$ cat src/rtl/algo_nr1w_repl_fwd_top_wrap.sv
// nR1W wrapper over NUMRDPRT replicated 1R1W banks: writes broadcast to every copy,
// post-reset zero sweep, optional in/out flops, same-cycle write-to-read forwarding.
module algo_nr1w_repl_fwd_top_wrap #(
  parameter int WIDTH    = 15,
  parameter int NUMADDR  = 256,
  parameter int BITADDR  = 8,
  parameter int NUMRDPRT = 2,
  parameter int T1_DELAY = 2,
  parameter int FLOPIN   = 0,
  parameter int FLOPOUT  = 0,
  parameter int RST_INIT = 1
) (
  input  logic                         clk,
  input  logic                         rst,
  output logic                         ready,
  input  logic [NUMRDPRT-1:0]          read,
  input  logic [NUMRDPRT*BITADDR-1:0]  rd_adr,
  output logic [NUMRDPRT-1:0]          rd_vld,
  output logic [NUMRDPRT*WIDTH-1:0]    rd_dout,
  input  logic                         write,
  input  logic [BITADDR-1:0]           wr_adr,
  input  logic [WIDTH-1:0]             din,
  input  logic [WIDTH-1:0]             bw,
  output logic [NUMRDPRT-1:0]          t1_readB,
  output logic [NUMRDPRT*BITADDR-1:0]  t1_addrB,
  input  logic [NUMRDPRT*WIDTH-1:0]    t1_doutB,
  output logic [NUMRDPRT-1:0]          t1_writeA,
  output logic [NUMRDPRT*BITADDR-1:0]  t1_addrA,
  output logic [NUMRDPRT*WIDTH-1:0]    t1_dinA,
  output logic [NUMRDPRT*WIDTH-1:0]    t1_bwA
);

  localparam logic [0:0] INIT = 1'b0;
  localparam logic [0:0] RUN  = 1'b1;
  localparam int LAST = T1_DELAY - 1;

  logic [NUMRDPRT-1:0]         read_s;
  logic [NUMRDPRT*BITADDR-1:0] rd_adr_s;
  logic                        write_s;
  logic [BITADDR-1:0]          wr_adr_s;
  logic [WIDTH-1:0]            din_s;
  logic [WIDTH-1:0]            bw_s;

  generate
    if (FLOPIN != 0) begin : g_flopin
      always_ff @(posedge clk or posedge rst) begin
        if (rst) begin
          read_s   <= '0;
          rd_adr_s <= '0;
          write_s  <= 1'b0;
          wr_adr_s <= '0;
          din_s    <= '0;
          bw_s     <= '0;
        end else begin
          read_s   <= read;
          rd_adr_s <= rd_adr;
          write_s  <= write;
          wr_adr_s <= wr_adr;
          din_s    <= din;
          bw_s     <= bw;
        end
      end
    end else begin : g_noflopin
      always_comb begin
        read_s   = read;
        rd_adr_s = rd_adr;
        write_s  = write;
        wr_adr_s = wr_adr;
        din_s    = din;
        bw_s     = bw;
      end
    end
  endgenerate

  logic [0:0]         state;
  logic [BITADDR-1:0] cnt;

  always_ff @(posedge clk or posedge rst) begin
    if (rst) begin
      state <= (RST_INIT != 0) ? INIT : RUN;
      cnt   <= '0;
    end else if (state == INIT) begin
      cnt <= cnt + BITADDR'(1);
      if (cnt == BITADDR'(NUMADDR - 1))
        state <= RUN;
    end
  end

  // Macro strobes are gated by rst so every t1_* output reads zero while held in reset.
  logic run;
  logic sweep;
  logic wr_ok;
  assign ready = (state == RUN);
  assign run   = (state == RUN) && !rst;
  assign sweep = (state == INIT) && !rst;
  assign wr_ok = 32'(wr_adr_s) < NUMADDR;

  always_comb begin
    t1_writeA = '0;
    t1_addrA  = '0;
    t1_dinA   = '0;
    t1_bwA    = '0;
    for (int unsigned i = 0; i < NUMRDPRT; i++) begin
      if (sweep) begin
        t1_writeA[i]                  = 1'b1;
        t1_addrA[i*BITADDR +: BITADDR] = cnt;
        t1_bwA[i*WIDTH +: WIDTH]       = '1;
      end else if (run) begin
        t1_writeA[i]                  = write_s && wr_ok;
        t1_addrA[i*BITADDR +: BITADDR] = wr_adr_s;
        t1_dinA[i*WIDTH +: WIDTH]      = din_s;
        t1_bwA[i*WIDTH +: WIDTH]       = bw_s;
      end
    end
  end

  assign t1_readB = read_s & {NUMRDPRT{run}};
  assign t1_addrB = run ? rd_adr_s : '0;

  logic [NUMRDPRT-1:0] hit;
  always_comb begin
    hit = '0;
    for (int unsigned p = 0; p < NUMRDPRT; p++)
      hit[p] = run && write_s && read_s[p] && (rd_adr_s[p*BITADDR +: BITADDR] == wr_adr_s);
  end

  // Write data/mask travel once for all ports; each port keeps its own hit flag.
  logic [NUMRDPRT-1:0] vld_p [T1_DELAY];
  logic [NUMRDPRT-1:0] hit_p [T1_DELAY];
  logic [WIDTH-1:0]    din_p [T1_DELAY];
  logic [WIDTH-1:0]    bw_p  [T1_DELAY];

  always_ff @(posedge clk or posedge rst) begin
    if (rst) begin
      for (int unsigned k = 0; k < T1_DELAY; k++) begin
        vld_p[k] <= '0;
        hit_p[k] <= '0;
        din_p[k] <= '0;
        bw_p[k]  <= '0;
      end
    end else begin
      vld_p[0] <= t1_readB;
      hit_p[0] <= hit;
      din_p[0] <= din_s;
      bw_p[0]  <= bw_s;
      for (int unsigned k = 1; k < T1_DELAY; k++) begin
        vld_p[k] <= vld_p[k-1];
        hit_p[k] <= hit_p[k-1];
        din_p[k] <= din_p[k-1];
        bw_p[k]  <= bw_p[k-1];
      end
    end
  end

  logic [NUMRDPRT-1:0]       vld_ret;
  logic [NUMRDPRT*WIDTH-1:0] merged;
  logic [NUMRDPRT*WIDTH-1:0] hold;
  logic [NUMRDPRT*WIDTH-1:0] dout_ret;

  assign vld_ret = vld_p[LAST];

  always_comb begin
    merged   = t1_doutB;
    dout_ret = hold;
    for (int unsigned p = 0; p < NUMRDPRT; p++) begin
      if (hit_p[LAST][p])
        merged[p*WIDTH +: WIDTH] = (t1_doutB[p*WIDTH +: WIDTH] & ~bw_p[LAST]) |
                                   (din_p[LAST] & bw_p[LAST]);
      if (vld_ret[p])
        dout_ret[p*WIDTH +: WIDTH] = merged[p*WIDTH +: WIDTH];
    end
  end

  // Last delivered word per port, so rd_dout holds between valid cycles even unflopped.
  always_ff @(posedge clk or posedge rst) begin
    if (rst) begin
      hold <= '0;
    end else begin
      for (int unsigned p = 0; p < NUMRDPRT; p++)
        if (vld_ret[p])
          hold[p*WIDTH +: WIDTH] <= merged[p*WIDTH +: WIDTH];
    end
  end

  generate
    if (FLOPOUT == 0) begin : g_noflopout
      assign rd_vld  = vld_ret;
      assign rd_dout = dout_ret;
    end else begin : g_flopout
      logic [NUMRDPRT-1:0]       vld_o  [FLOPOUT];
      logic [NUMRDPRT*WIDTH-1:0] dout_o [FLOPOUT];
      always_ff @(posedge clk or posedge rst) begin
        if (rst) begin
          for (int unsigned k = 0; k < FLOPOUT; k++) begin
            vld_o[k]  <= '0;
            dout_o[k] <= '0;
          end
        end else begin
          vld_o[0]  <= vld_ret;
          dout_o[0] <= dout_ret;
          for (int unsigned k = 1; k < FLOPOUT; k++) begin
            vld_o[k]  <= vld_o[k-1];
            dout_o[k] <= dout_o[k-1];
          end
        end
      end
      assign rd_vld  = vld_o[FLOPOUT-1];
      assign rd_dout = dout_o[FLOPOUT-1];
    end
  endgenerate

endmodule

$ cat config.mk
export PLATFORM = asap7
export DESIGN_NAME = algo_nr1w_repl_fwd_top_wrap
export DESIGN_NICKNAME = d
export VERILOG_FILES = /design/src/rtl/algo_nr1w_repl_fwd_top_wrap.sv
export SDC_FILE = /design/constraint.sdc
export NUM_CORES = 1
export LEC_CHECK = 0
export BUFFER_PORTS_ARGS = -buffer_cell BUFx2_ASAP7_75t_R
export CAP_MARGIN = 10
export CORE_MARGIN = 1
export CORE_UTILIZATION = 23
export CORNER = BC
export DETAILED_ROUTE_END_ITERATION = 12
export RECOVER_POWER = 100
export SLEW_MARGIN = 15
export SYNTH_ARGS = -nofsm -noshare
export SYNTH_HDL_FRONTEND = slang
export SYNTH_SLANG_ARGS = --single-unit
$ cat constraint.sdc
# times in ps, capacitances in fF
create_clock -name clk -period 262 [get_ports clk]
set_input_delay 26.2 -clock clk [delete_from_list [all_inputs] [get_ports clk]]
set_output_delay 26.2 -clock clk [all_outputs]
set_load 2 [all_outputs]
==> results of run 1 <==
stage by stage:
step	std cells	total power [mW]	instance area, µm²	hold WS [ps]	setup slack (ps)
floorplan	549	0.615	76.3	16.2	2.97
global placement	842	0.678	92.0	28.2	66.3
detailed placement	842	0.679	92.0	28.3	63.5
CTS	967	1.06	102	0.134	4.84
global route	975	1.09	103	0.339	4.42
finish	975	1.06	103	2.57	15.2
worst max-delay path: stages, from the launching register on:
cell,delay (ps)
DFFASRHQNx1,46
BUFx2,40
OR3x1,31
AND3x1,14
AOI21x1,11
BUFx2,18
timing repair:
action,CTS,global route
hold buffers,109,7
resized for setup,0,0
endpoints found under the setup margin,0,10
setup buffers,0,1
endpoints found under the hold margin,45,7
how the worst max path moves through the flow:
stage                  end          startpoint  depth (start not counted)
2_1_floorplan   t1_bwA[20]                 rst                          4
4_1_cts        rd_dout[12]  hit_p[0]$_DFF_PP0_                          5
6_report       rd_dout[12]  hit_p[0]$_DFF_PP0_                          5
3_5_place_dp    rd_dout[9]  hit_p[0]$_DFF_PP0_                          5
5_1_grt        rd_dout[10]  hit_p[0]$_DFF_PP0_                          5
3_3_place_gp    rd_dout[7]  hit_p[0]$_DFF_PP0_                          5
routing by layer:
| metal | wire [µm] | global-route usage (%) |
|---|---|---|
| M2 | 684 | 12.3 |
| M3 | 919 | 11.9 |
| M4 | 168 | 2.49 |
| M5 | 121 | 2.55 |
| M6 | 0 | 0 |
| M7 | 0 | 0 |
state kept, by name (all words and copies together), names as in the netlist:
register,flops
hold,30
bw_p,30
din_p,30
ready,1
vld_p,2
rd_vld,2
hit_p,4
cnt,8
power groups by stage:
stage	registers [mW]	clock network [mW]	logic [mW]
after CTS	0.518	0.364	0.182
after detailed placement	0.533	0	0.147
after global placement	0.532	0	0.146
after floorplan	0.532	0	0.0827
final	0.518	0.357	0.184
after global routing	0.520	0.380	0.194
cells by family (layout without fill, tap and decap cells):
family	after synthesis	count (layout)	synth area share, %
compound gates	84	84	13.2
xor+xnor	24	24	5.37
buf+inv	101	397	9.00
flops	107	107	56.6
other cells	1	107	0.0611
simple gates	126	126	15.7
cells in the final DEF (no fill, tap or decap):
cell type,instances
AND2x2,41
AND3x1,30
AND4x1,4
AND5x1,2
AOI21x1,30
BUFx12,1
BUFx2,339
BUFx3,4
BUFx4,9
CKINVDCx5p33,1
CKINVDCx6p67,1
DFFASRHQNx1,107
INVx1,38
INVx3,1
INVx5,3
NAND2x1,1
NOR2x1,8
NOR2x2,1
OA21x2,24
OAI21x1,30
OR3x1,35
OR4x1,3
OR5x1,1
TIEHIx1,107
XNOR2x2,18
XOR2x2,6
area by class of cell:
cell class,instances,share of cell area (%)
multi-input cells,234,24.0
flip-flops and latches,107,39.6
repair buffers,343,24.4
tie cells,107,4.56
inverters,38,1.62
clock buffers,10,1.12
well taps,130,3.70
clock inverters,6,1.02
==> results.yml, run 1 <==
timing:
  maxSlewViolCount: 0
  timing.final.crit_share_pct: 94.2
  tns_ps: 0
  setup_violations: 0
  max_slew.worst_pin.slew_ps: 149
  finalCriticalPeriod_ps: 247
  skew_ps: 4.18
  grt_setup_unrepaired: "no"
  hold_viol: 0
  slew_headroom_pct: 53.5
  fmax_ghz: 4.05
yosys:
  synthTopCellsByArea: "DFFASRHQNx1 57%, BUFx2 5.7%, AND2x2 5.0%, AOI21x1 4.9%, OAI21x1 4.9%"
  yosysSeqAreaShare_pct: 56.6
  synth_top_area_cell: "DFFASRHQNx1"
  async_flop_share_pct: 100
  ys_seq_elements: 107
  synth_cell_types: 22
  synthTopCellsByCount: "107 x DFFASRHQNx1, 56 x BUFx2, 41 x AND2x2"
  ys.flop_type: "DFFASRHQNx1"
  netlist_area_um2: 71.6
  yosys.area.top_type_share_pct: 56.6
  syn_area_per_cell_um2: 0.162
  synth_cells: 443
  synth_most_common_cell: "DFFASRHQNx1"
  yosys_warnings: 1
hold_path:
  min_path_type: "primary input to register"
  min_to: "hold[27]$_DFF_PP0_"
  worstHoldPathCells: 4
  worstHoldStart: "t1_doutB[27]"
placed_design:
  hpwl_um: 1450
  gp_congestion: 0.560
  portBuffers: 217
floorplan:
  fp.dieH_um: 19.6
  core_um2: 309
  die_w_um: 19.6
  ioPinCount: 218
  die_area_um2: 386
  floorplan.rows: 65
  initial_utilization_pct: 23.2
power:
  p_per_area_nw_per_um2: 10300
  leakage_nw: 51.6
  power.internal_mw: 0.726
  p_seq_share_pct: 48.9
  vdd_drop_max_uv: 3400
  switchingPower_mw: 0.332
  power_frac_clock_pct: 33.7
  power.share.switching_pct: 31.4
  p_comb_share_pct: 17.3
critical_path:
  timing.rr.end: "hit_p[3]$_DFF_PP0_"
  reg2reg_setup_slack_ps: 69
  worstRegToRegCells: 4
  worstSetupPathType: "register to output pin"
  r2r_start: "ready$_DFF_PP0_"
  required_ps: 236
  crit_path_end_kind: "output pin"
  critPathLaunchType: "register"
  crit_fanout: 22
  arrival_ps: 221
global_routing:
  grt_overflow: 0
  grt_pass1_wl_um: 2870
  first_global_vias: 5416
  grt_max_degree: 44
  track_usage_pct: 5.97
cells_and_area:
  nets: 929
  layout-drive-gt1-share_pct: 53.1
  final_util_pct: 33.2
  multi_input_area_um2: 24.6
  final.fill_count: 1460
  syn_to_final_growth_pct: 43.2
  num_antenna_cells: 0
  seq_area_um2: 40.6
detailed_routing:
  drc: 0
  postRouteAntennaNets: 0
  drtPass1Iterations: 3
  drt_wl_total_um: 1890
  wl_per_cell_um: 1.94
  vias: 5450
  viasPerCell: 5.59
  drt_iter0_markers: 96
cts:
  clockRootBuffer: "BUFx4"
  cts.clk_slew.worst_paths_ps: 25
  htree_levels: 3
  cts_buffer_depth: 2
  clock_sinks: 107
  clk_latency_ps: 51
  cts_tree: "built"
  cts_buffers: 9
job:
  maxCapViolCount: 0
run_status:
  status: "complete, no violations"
No activity file was read; power rests on OpenSTA's default activity.
==> inputs of run 2 (changes only) <==
==> constraint.sdc (replaced) <==
# times in ps, capacitances in fF
create_clock -name clk -period 262 [get_ports clk]
set_input_delay 26.2 -clock clk [delete_from_list [all_inputs] [get_ports clk]]
set_output_delay 26.2 -clock clk [all_outputs]
set_load 5 [all_outputs]
==> run 2 against run 1 <==
Clock skew increased by 1.8 ps. Power increased by 0.64%. Clock power decreased by 4%. Sequential cell count unchanged. Maximum frequency decreased by 1.7%.
==> results.yml, run 2 (synthesis gave the netlist of run 1 again) <==
timing:
  setup_violations: 0
  skew_ps: 5.94
  max_slew.worst_pin.slew_ps: 237
  timing.final.crit_share_pct: 95.8
  hold_viol: 0
  fmax_ghz: 3.98
  tns_ps: 0
  slew_headroom_pct: 25.8
  layout_setup_ws_ps: 10.9
  finalCriticalPeriod_ps: 251
  maxSlewViolCount: 0
  grt_setup_unrepaired: "no"
detailed_routing:
  drt_wl_total_um: 1940
  top_layer: "M5"
  dr_wl_m3_um: 925
  route.m4.wl_um: 170
  vias: 5618
  drtPass1Iterations: 4
  drc: 0
  postRouteAntennaNets: 0
  wl_m2_um: 717
  viasPerCell: 5.74
  drt_iter0_markers: 113
  wl_per_cell_um: 1.98
hold_path:
  min_path_type: "primary input to register"
placed_design:
  hpwl_um: 1440
  gp_congestion: 0.564
  dp_slack_ps: 60.8
  portBuffers: 217
floorplan:
  die_w_um: 19.6
  fp.dieH_um: 19.6
  core_um2: 309
  die_area_um2: 386
  floorplan.rows: 65
  ioPinCount: 218
  initial_utilization_pct: 23.2
critical_path:
  path_cells: "BUFx3, OR3x1, AND3x1, AOI21x1, BUFx2"
  critPathLaunchType: "register"
  crit_fanout: 30
  required_ps: 236
  critPathMaxStageDelay_ps: 43
  path_delay_family: "buffers and inverters"
  slowest_stage: "DFFASRHQNx1"
  worstSetupPathType: "register to output pin"
  arrival_ps: 225
  cp.buffers_inverters: 2
  reg2reg_setup_slack_ps: 64
  crit_path_end_kind: "output pin"
cts:
  htree_levels: 3
  cts.clk_slew.worst_paths_ps: 29
  cts_buffers: 9
  clockRootBuffer: "BUFx4"
  clock_sinks: 107
  cts_tree: "built"
  cts_buffer_depth: 2
  clk_latency_ps: 53
cells_and_area:
  num_antenna_cells: 0
  final_cell_mix: "340 x BUFx2, 107 x DFFASRHQNx1, 107 x TIEHIx1, 41 x AND2x2, 38 x INVx1"
  syn_to_final_growth_pct: 43.4
  nets: 932
  seq_area_um2: 40.6
  final.fill_count: 1471
  final_common_cell: "BUFx2"
  final_util_pct: 33.2
  multi_input_area_um2: 24.7
  reg_top3: "bw_p x30, din_p x30, hold x30"
  layout-drive-gt1-share_pct: 53.3
run_status:
  status: "complete, no violations"
power:
  p_per_area_nw_per_um2: 10400
  switchingPower_mw: 0.357
  power_frac_clock_pct: 32.0
  vdd_drop_max_uv: 3270
  leakage_nw: 51.7
  p_seq_share_pct: 48.7
  power.internal_mw: 0.708
  power.share.switching_pct: 33.5
  p_comb_share_pct: 19.3
job:
  maxCapViolCount: 0
global_routing:
  grt_pass1_wl_um: 2880
  grt_overflow: 0
  first_global_vias: 5566
  grt_max_degree: 69
  track_usage_pct: 6.02
run 2: cell types whose count changed in the layout (fill, tap and decap cells not counted), sizes merged:
cell	before	now
NOR2	9	10
BUF	353	355
run 2: area by class of cell:
type | count | share of cell area, %
Clock buffer | 10 | 0.966
Clock inverter | 6 | 1.01
Inverter | 38 | 1.62
Multi-Input combinational cell | 235 | 24.1
Sequential cell | 107 | 39.5
Tap cell | 130 | 3.69
Tie cell | 107 | 4.56
Timing Repair Buffer | 345 | 24.6
run 2: final timing paths:
| kind | start | end | cells past startpoint |
|---|---|---|---|
| max | hit_p[0]$_DFF_PP0_ | rd_dout[11] | 5 |
| min | t1_doutB[23] | hold[23]$_DFF_PP0_ | 4 |
| max reg2reg | ready$_DFF_PP0_ | hit_p[2]$_DFF_PP0_ | 6 |
| min reg2reg | din_p[29]$_DFF_PP0_ | din_p[14]$_DFF_PP0_ | 1 |
| max in group asynchronous | rst | hold[29]$_DFF_PP0_ | 5 |
| min in group asynchronous | rst | ready$_DFF_PP0_ | 4 |
run 2: routing by layer:
layer	track usage (%)	vias up
M1	-	2096
M2	12.4	3023
M3	12.1	348
M4	2.39	151
M5	2.57	0
M6	0	0
M7	0	-
run 2: power by group through the flow:
| stage | logic, mW | registers, mW | clock network, mW |
|---|---|---|---|
| 6_report | 0.206 | 0.519 | 0.341 |
| 3_5_place_dp | 0.168 | 0.533 | 0 |
| 5_1_grt | 0.216 | 0.520 | 0.367 |
| 4_1_cts | 0.201 | 0.518 | 0.348 |
| 3_3_place_gp | 0.167 | 0.532 | 0 |
| 2_1_floorplan | 0.103 | 0.531 | 0 |
run 2: stage by stage:
stage | instance area, µm² | hold slack [ps] | instances | total power, mW
6_report | 103 | 2.42 | 978 | 1.07
2_1_floorplan | 76.3 | 16.2 | 549 | 0.634
4_1_cts | 101 | 0.0221 | 961 | 1.07
3_5_place_dp | 91.8 | 28.2 | 841 | 0.701
5_1_grt | 103 | 0.105 | 978 | 1.10
3_3_place_gp | 91.8 | 28.2 | 841 | 0.700
run 2: what timing repair did:
| item | CTS | global route |
|---|---|---|
| endpoints found under the setup margin | 0 | 64 |
| gates resized for setup | 0 | 1 |
| hold buffers | 104 | 14 |
| endpoints found under the hold margin | 46 | 14 |
| setup buffers | 0 | 2 |
run 2: worst reg2reg max path: cells and delay by family (launching register included):
kind                   cells  stage delay [ps]
DFF                        1               42
buffers and inverters      3               61
and+or+nand+nor            3               84
==> inputs of run 3 (changes only) <==
--- a/config.mk
+++ b/config.mk
@@ -5,6 +5,7 @@
 export SDC_FILE = /design/constraint.sdc
 export NUM_CORES = 1
 export LEC_CHECK = 0
+export ABC_AREA = 1
 export BUFFER_PORTS_ARGS = -buffer_cell BUFx2_ASAP7_75t_R
 export CAP_MARGIN = 10
 export CORE_MARGIN = 1
==> run 3 against run 2 <==
Setup slack better by 3.3 ps. Sequential cell count unchanged. Register-to-register slack improved by 19 ps. Maximum frequency grew 1.3%. Synthesized area increased by 1.4%. Combinational power up 19%. Via count up 2.4%. Worst hold slack improved by 0.13 ps. Clock skew is 2.1 ps lower. Critical path depth shrank 1. Largest cell class unchanged.
==> results.yml, run 3 <==
yosys:
  synth_most_common_cell: "DFFASRHQNx1"
  ys.flop_type: "DFFASRHQNx1"
  synthTopCellsByArea: "DFFASRHQNx1 56%, NOR2x1 8.8%, OAI22x1 6.0%, AO21x1 5.7%, BUFx2 4.9%"
  yosys_warnings: 1
  yosys.area.top_type_share_pct: 55.9
  synth_top_area_cell: "DFFASRHQNx1"
  yosysSeqAreaShare_pct: 55.9
  netlist_area_um2: 72.6
  synthTopCellsByCount: "107 x DFFASRHQNx1, 73 x NOR2x1, 57 x INVx1"
  ys_seq_elements: 107
  async_flop_share_pct: 100
  synth_cell_types: 23
  syn_area_per_cell_um2: 0.156
  synth_cells: 464
power:
  fin_total_pwr_mw: 1.09
  p_per_area_nw_per_um2: 10200
  leakage_nw: 53.1
  vdd_drop_max_uv: 3440
placed_design:
  hpwl_um: 1440
  dp.cells: 869
  dp_slack_ps: 62.0
  placed_area_um2: 93.4
  gp_congestion: 0.562
  portBuffers: 217
cts:
  cts.clk_slew.worst_paths_ps: 23
  htree_levels: 3
  cts_tree: "built"
  clock_sinks: 107
  clockRootBuffer: "BUFx4"
  cts_buffer_depth: 2
  cts_buffers: 9
  clk_latency_ps: 51
detailed_routing:
  route.m4.wl_um: 194
  drt_wl_total_um: 1940
  vias: 5755
  dr_wl_m3_um: 888
  wl_m2_um: 732
  drt_iter0_markers: 100
  viasPerCell: 5.51
  drc: 0
  postRouteAntennaNets: 0
  wl_per_cell_um: 1.86
  drtPass1Iterations: 2
timing:
  layout_setup_ws_ps: 14.2
  tns_ps: 0
  fmax_ghz: 4.04
  hold_viol: 0
  setup_violations: 0
  maxSlewViolCount: 0
  fin_hold_ws_ps: 2.55
  max_slew.worst_pin.slew_ps: 108
  timing.final.crit_share_pct: 94.6
  finalCriticalPeriod_ps: 248
  grt_setup_unrepaired: "no"
  skew_ps: 3.86
  slew_headroom_pct: 66.4
floorplan:
  initial_utilization_pct: 23.4
  die_w_um: 19.8
  ioPinCount: 218
  fp.dieH_um: 19.8
  die_area_um2: 391
  floorplan.rows: 65
  core_um2: 311
global_routing:
  grt_max_degree: 50
  track_usage_pct: 6.09
  grt_pass1_wl_um: 2950
  grt_overflow: 0
  first_global_vias: 5728
critical_path:
  critPathMaxStageDelay_ps: 50
  crit_fanout: 33
  path_cells: "NOR2x1, BUFx6f, AO22x1, BUFx2"
  cp.buffers_inverters: 2
  arrival_ps: 222
  critPathLaunchType: "register"
  path_delay_family: "flip-flops"
  worstSetupPathType: "register to output pin"
  crit_path_end_kind: "output pin"
  required_ps: 236
  slowest_stage: "DFFASRHQNx1"
job:
  maxCapViolCount: 0
hold_path:
  min_path_type: "primary input to register"
cells_and_area:
  stdcell_area_um2: 107
  multi_input_area_um2: 24.6
  final_cell_mix: "381 x BUFx2, 107 x DFFASRHQNx1, 107 x TIEHIx1, 75 x NOR2x1, 56 x INVx1"
  seq_area_um2: 40.6
  final_util_pct: 34.3
  syn_to_final_growth_pct: 46.9
  final.fill_count: 1482
  nets: 998
  layout-drive-gt1-share_pct: 49.8
  final_common_cell: "BUFx2"
  reg_top3: "bw_p x30, din_p x30, hold x30"
  num_antenna_cells: 0
  final_cells: 1044
run_status:
  status: "complete, no violations"
==> run 3: timing repair <==
| item | in CTS | in global routing |
|---|---|---|
| setup buffers | 0 | 2 |
| hold buffers | 157 | 0 |
| endpoints found under the setup margin | 0 | 27 |
| endpoints found under the hold margin | 69 | 0 |
| resized for setup | 0 | 0 |
==> run 3: metal layers <==
layer,track usage (%),vias to the layer above
M1,-,2197
M7,0,-
M5,2.38,2
M3,11.9,354
M4,2.66,123
M2,13.0,3079
M6,0,0
==> run 3: worst min-delay path, delay by kind of cell <==
family                 cells  cell delay (ps)
buffers and inverters      2               18
AND/OR/NAND/NOR            1               11
AO/OA/AOI/OAI              1               10
==> run 3: cells by family after synthesis <==
group / Yosys count / share of synthesized area (%)
compound gates: 93 / 14.5
xor+xnor: 15 / 3.31
buf+inv: 118 / 9.86
flops: 107 / 55.9
other cells: 1 / 0.0602
simple gates: 130 / 16.4
==> run 3: final timing paths <==
kind | cells past startpoint | to | slack [ps] | startpoint
max in group asynchronous | 4 | din_p[8]$_DFF_PP0_ | 157 | rst
setup reg to reg | 6 | hit_p[3]$_DFF_PP0_ | 83 | ready$_DFF_PP0_
setup / recovery | 4 | t1_addrA[12] | 14 | ready$_DFF_PP0_
hold reg to reg | 1 | din_p[2]$_DFF_PP0_ | 27 | din_p[17]$_DFF_PP0_
min in group asynchronous | 3 | cnt[0]$_DFFE_PP0N_ | 10 | rst
hold / removal | 4 | hit_p[3]$_DFF_PP0_ | 3 | rd_adr[13]
==> run 3: area by class of cell <==
type                    instances  share of cell area, %
clock buffers                  12                   1.07
clock inverters                 4                  0.765
inverters                      60                   2.57
multi-input cells             238                   23.1
flip-flops and latches        107                   38.0
well taps                     130                   3.55
tie cells                     107                   4.39
repair buffers                386                   26.6
==> run 3: power breakdown <==
group          total, mW  leakage [nW]  switching (mW)  internal [mW]
Clock              0.321          1.13           0.211          0.110
Sequential         0.518          12.7          0.0142          0.504
Combinational      0.246          39.2           0.135          0.111
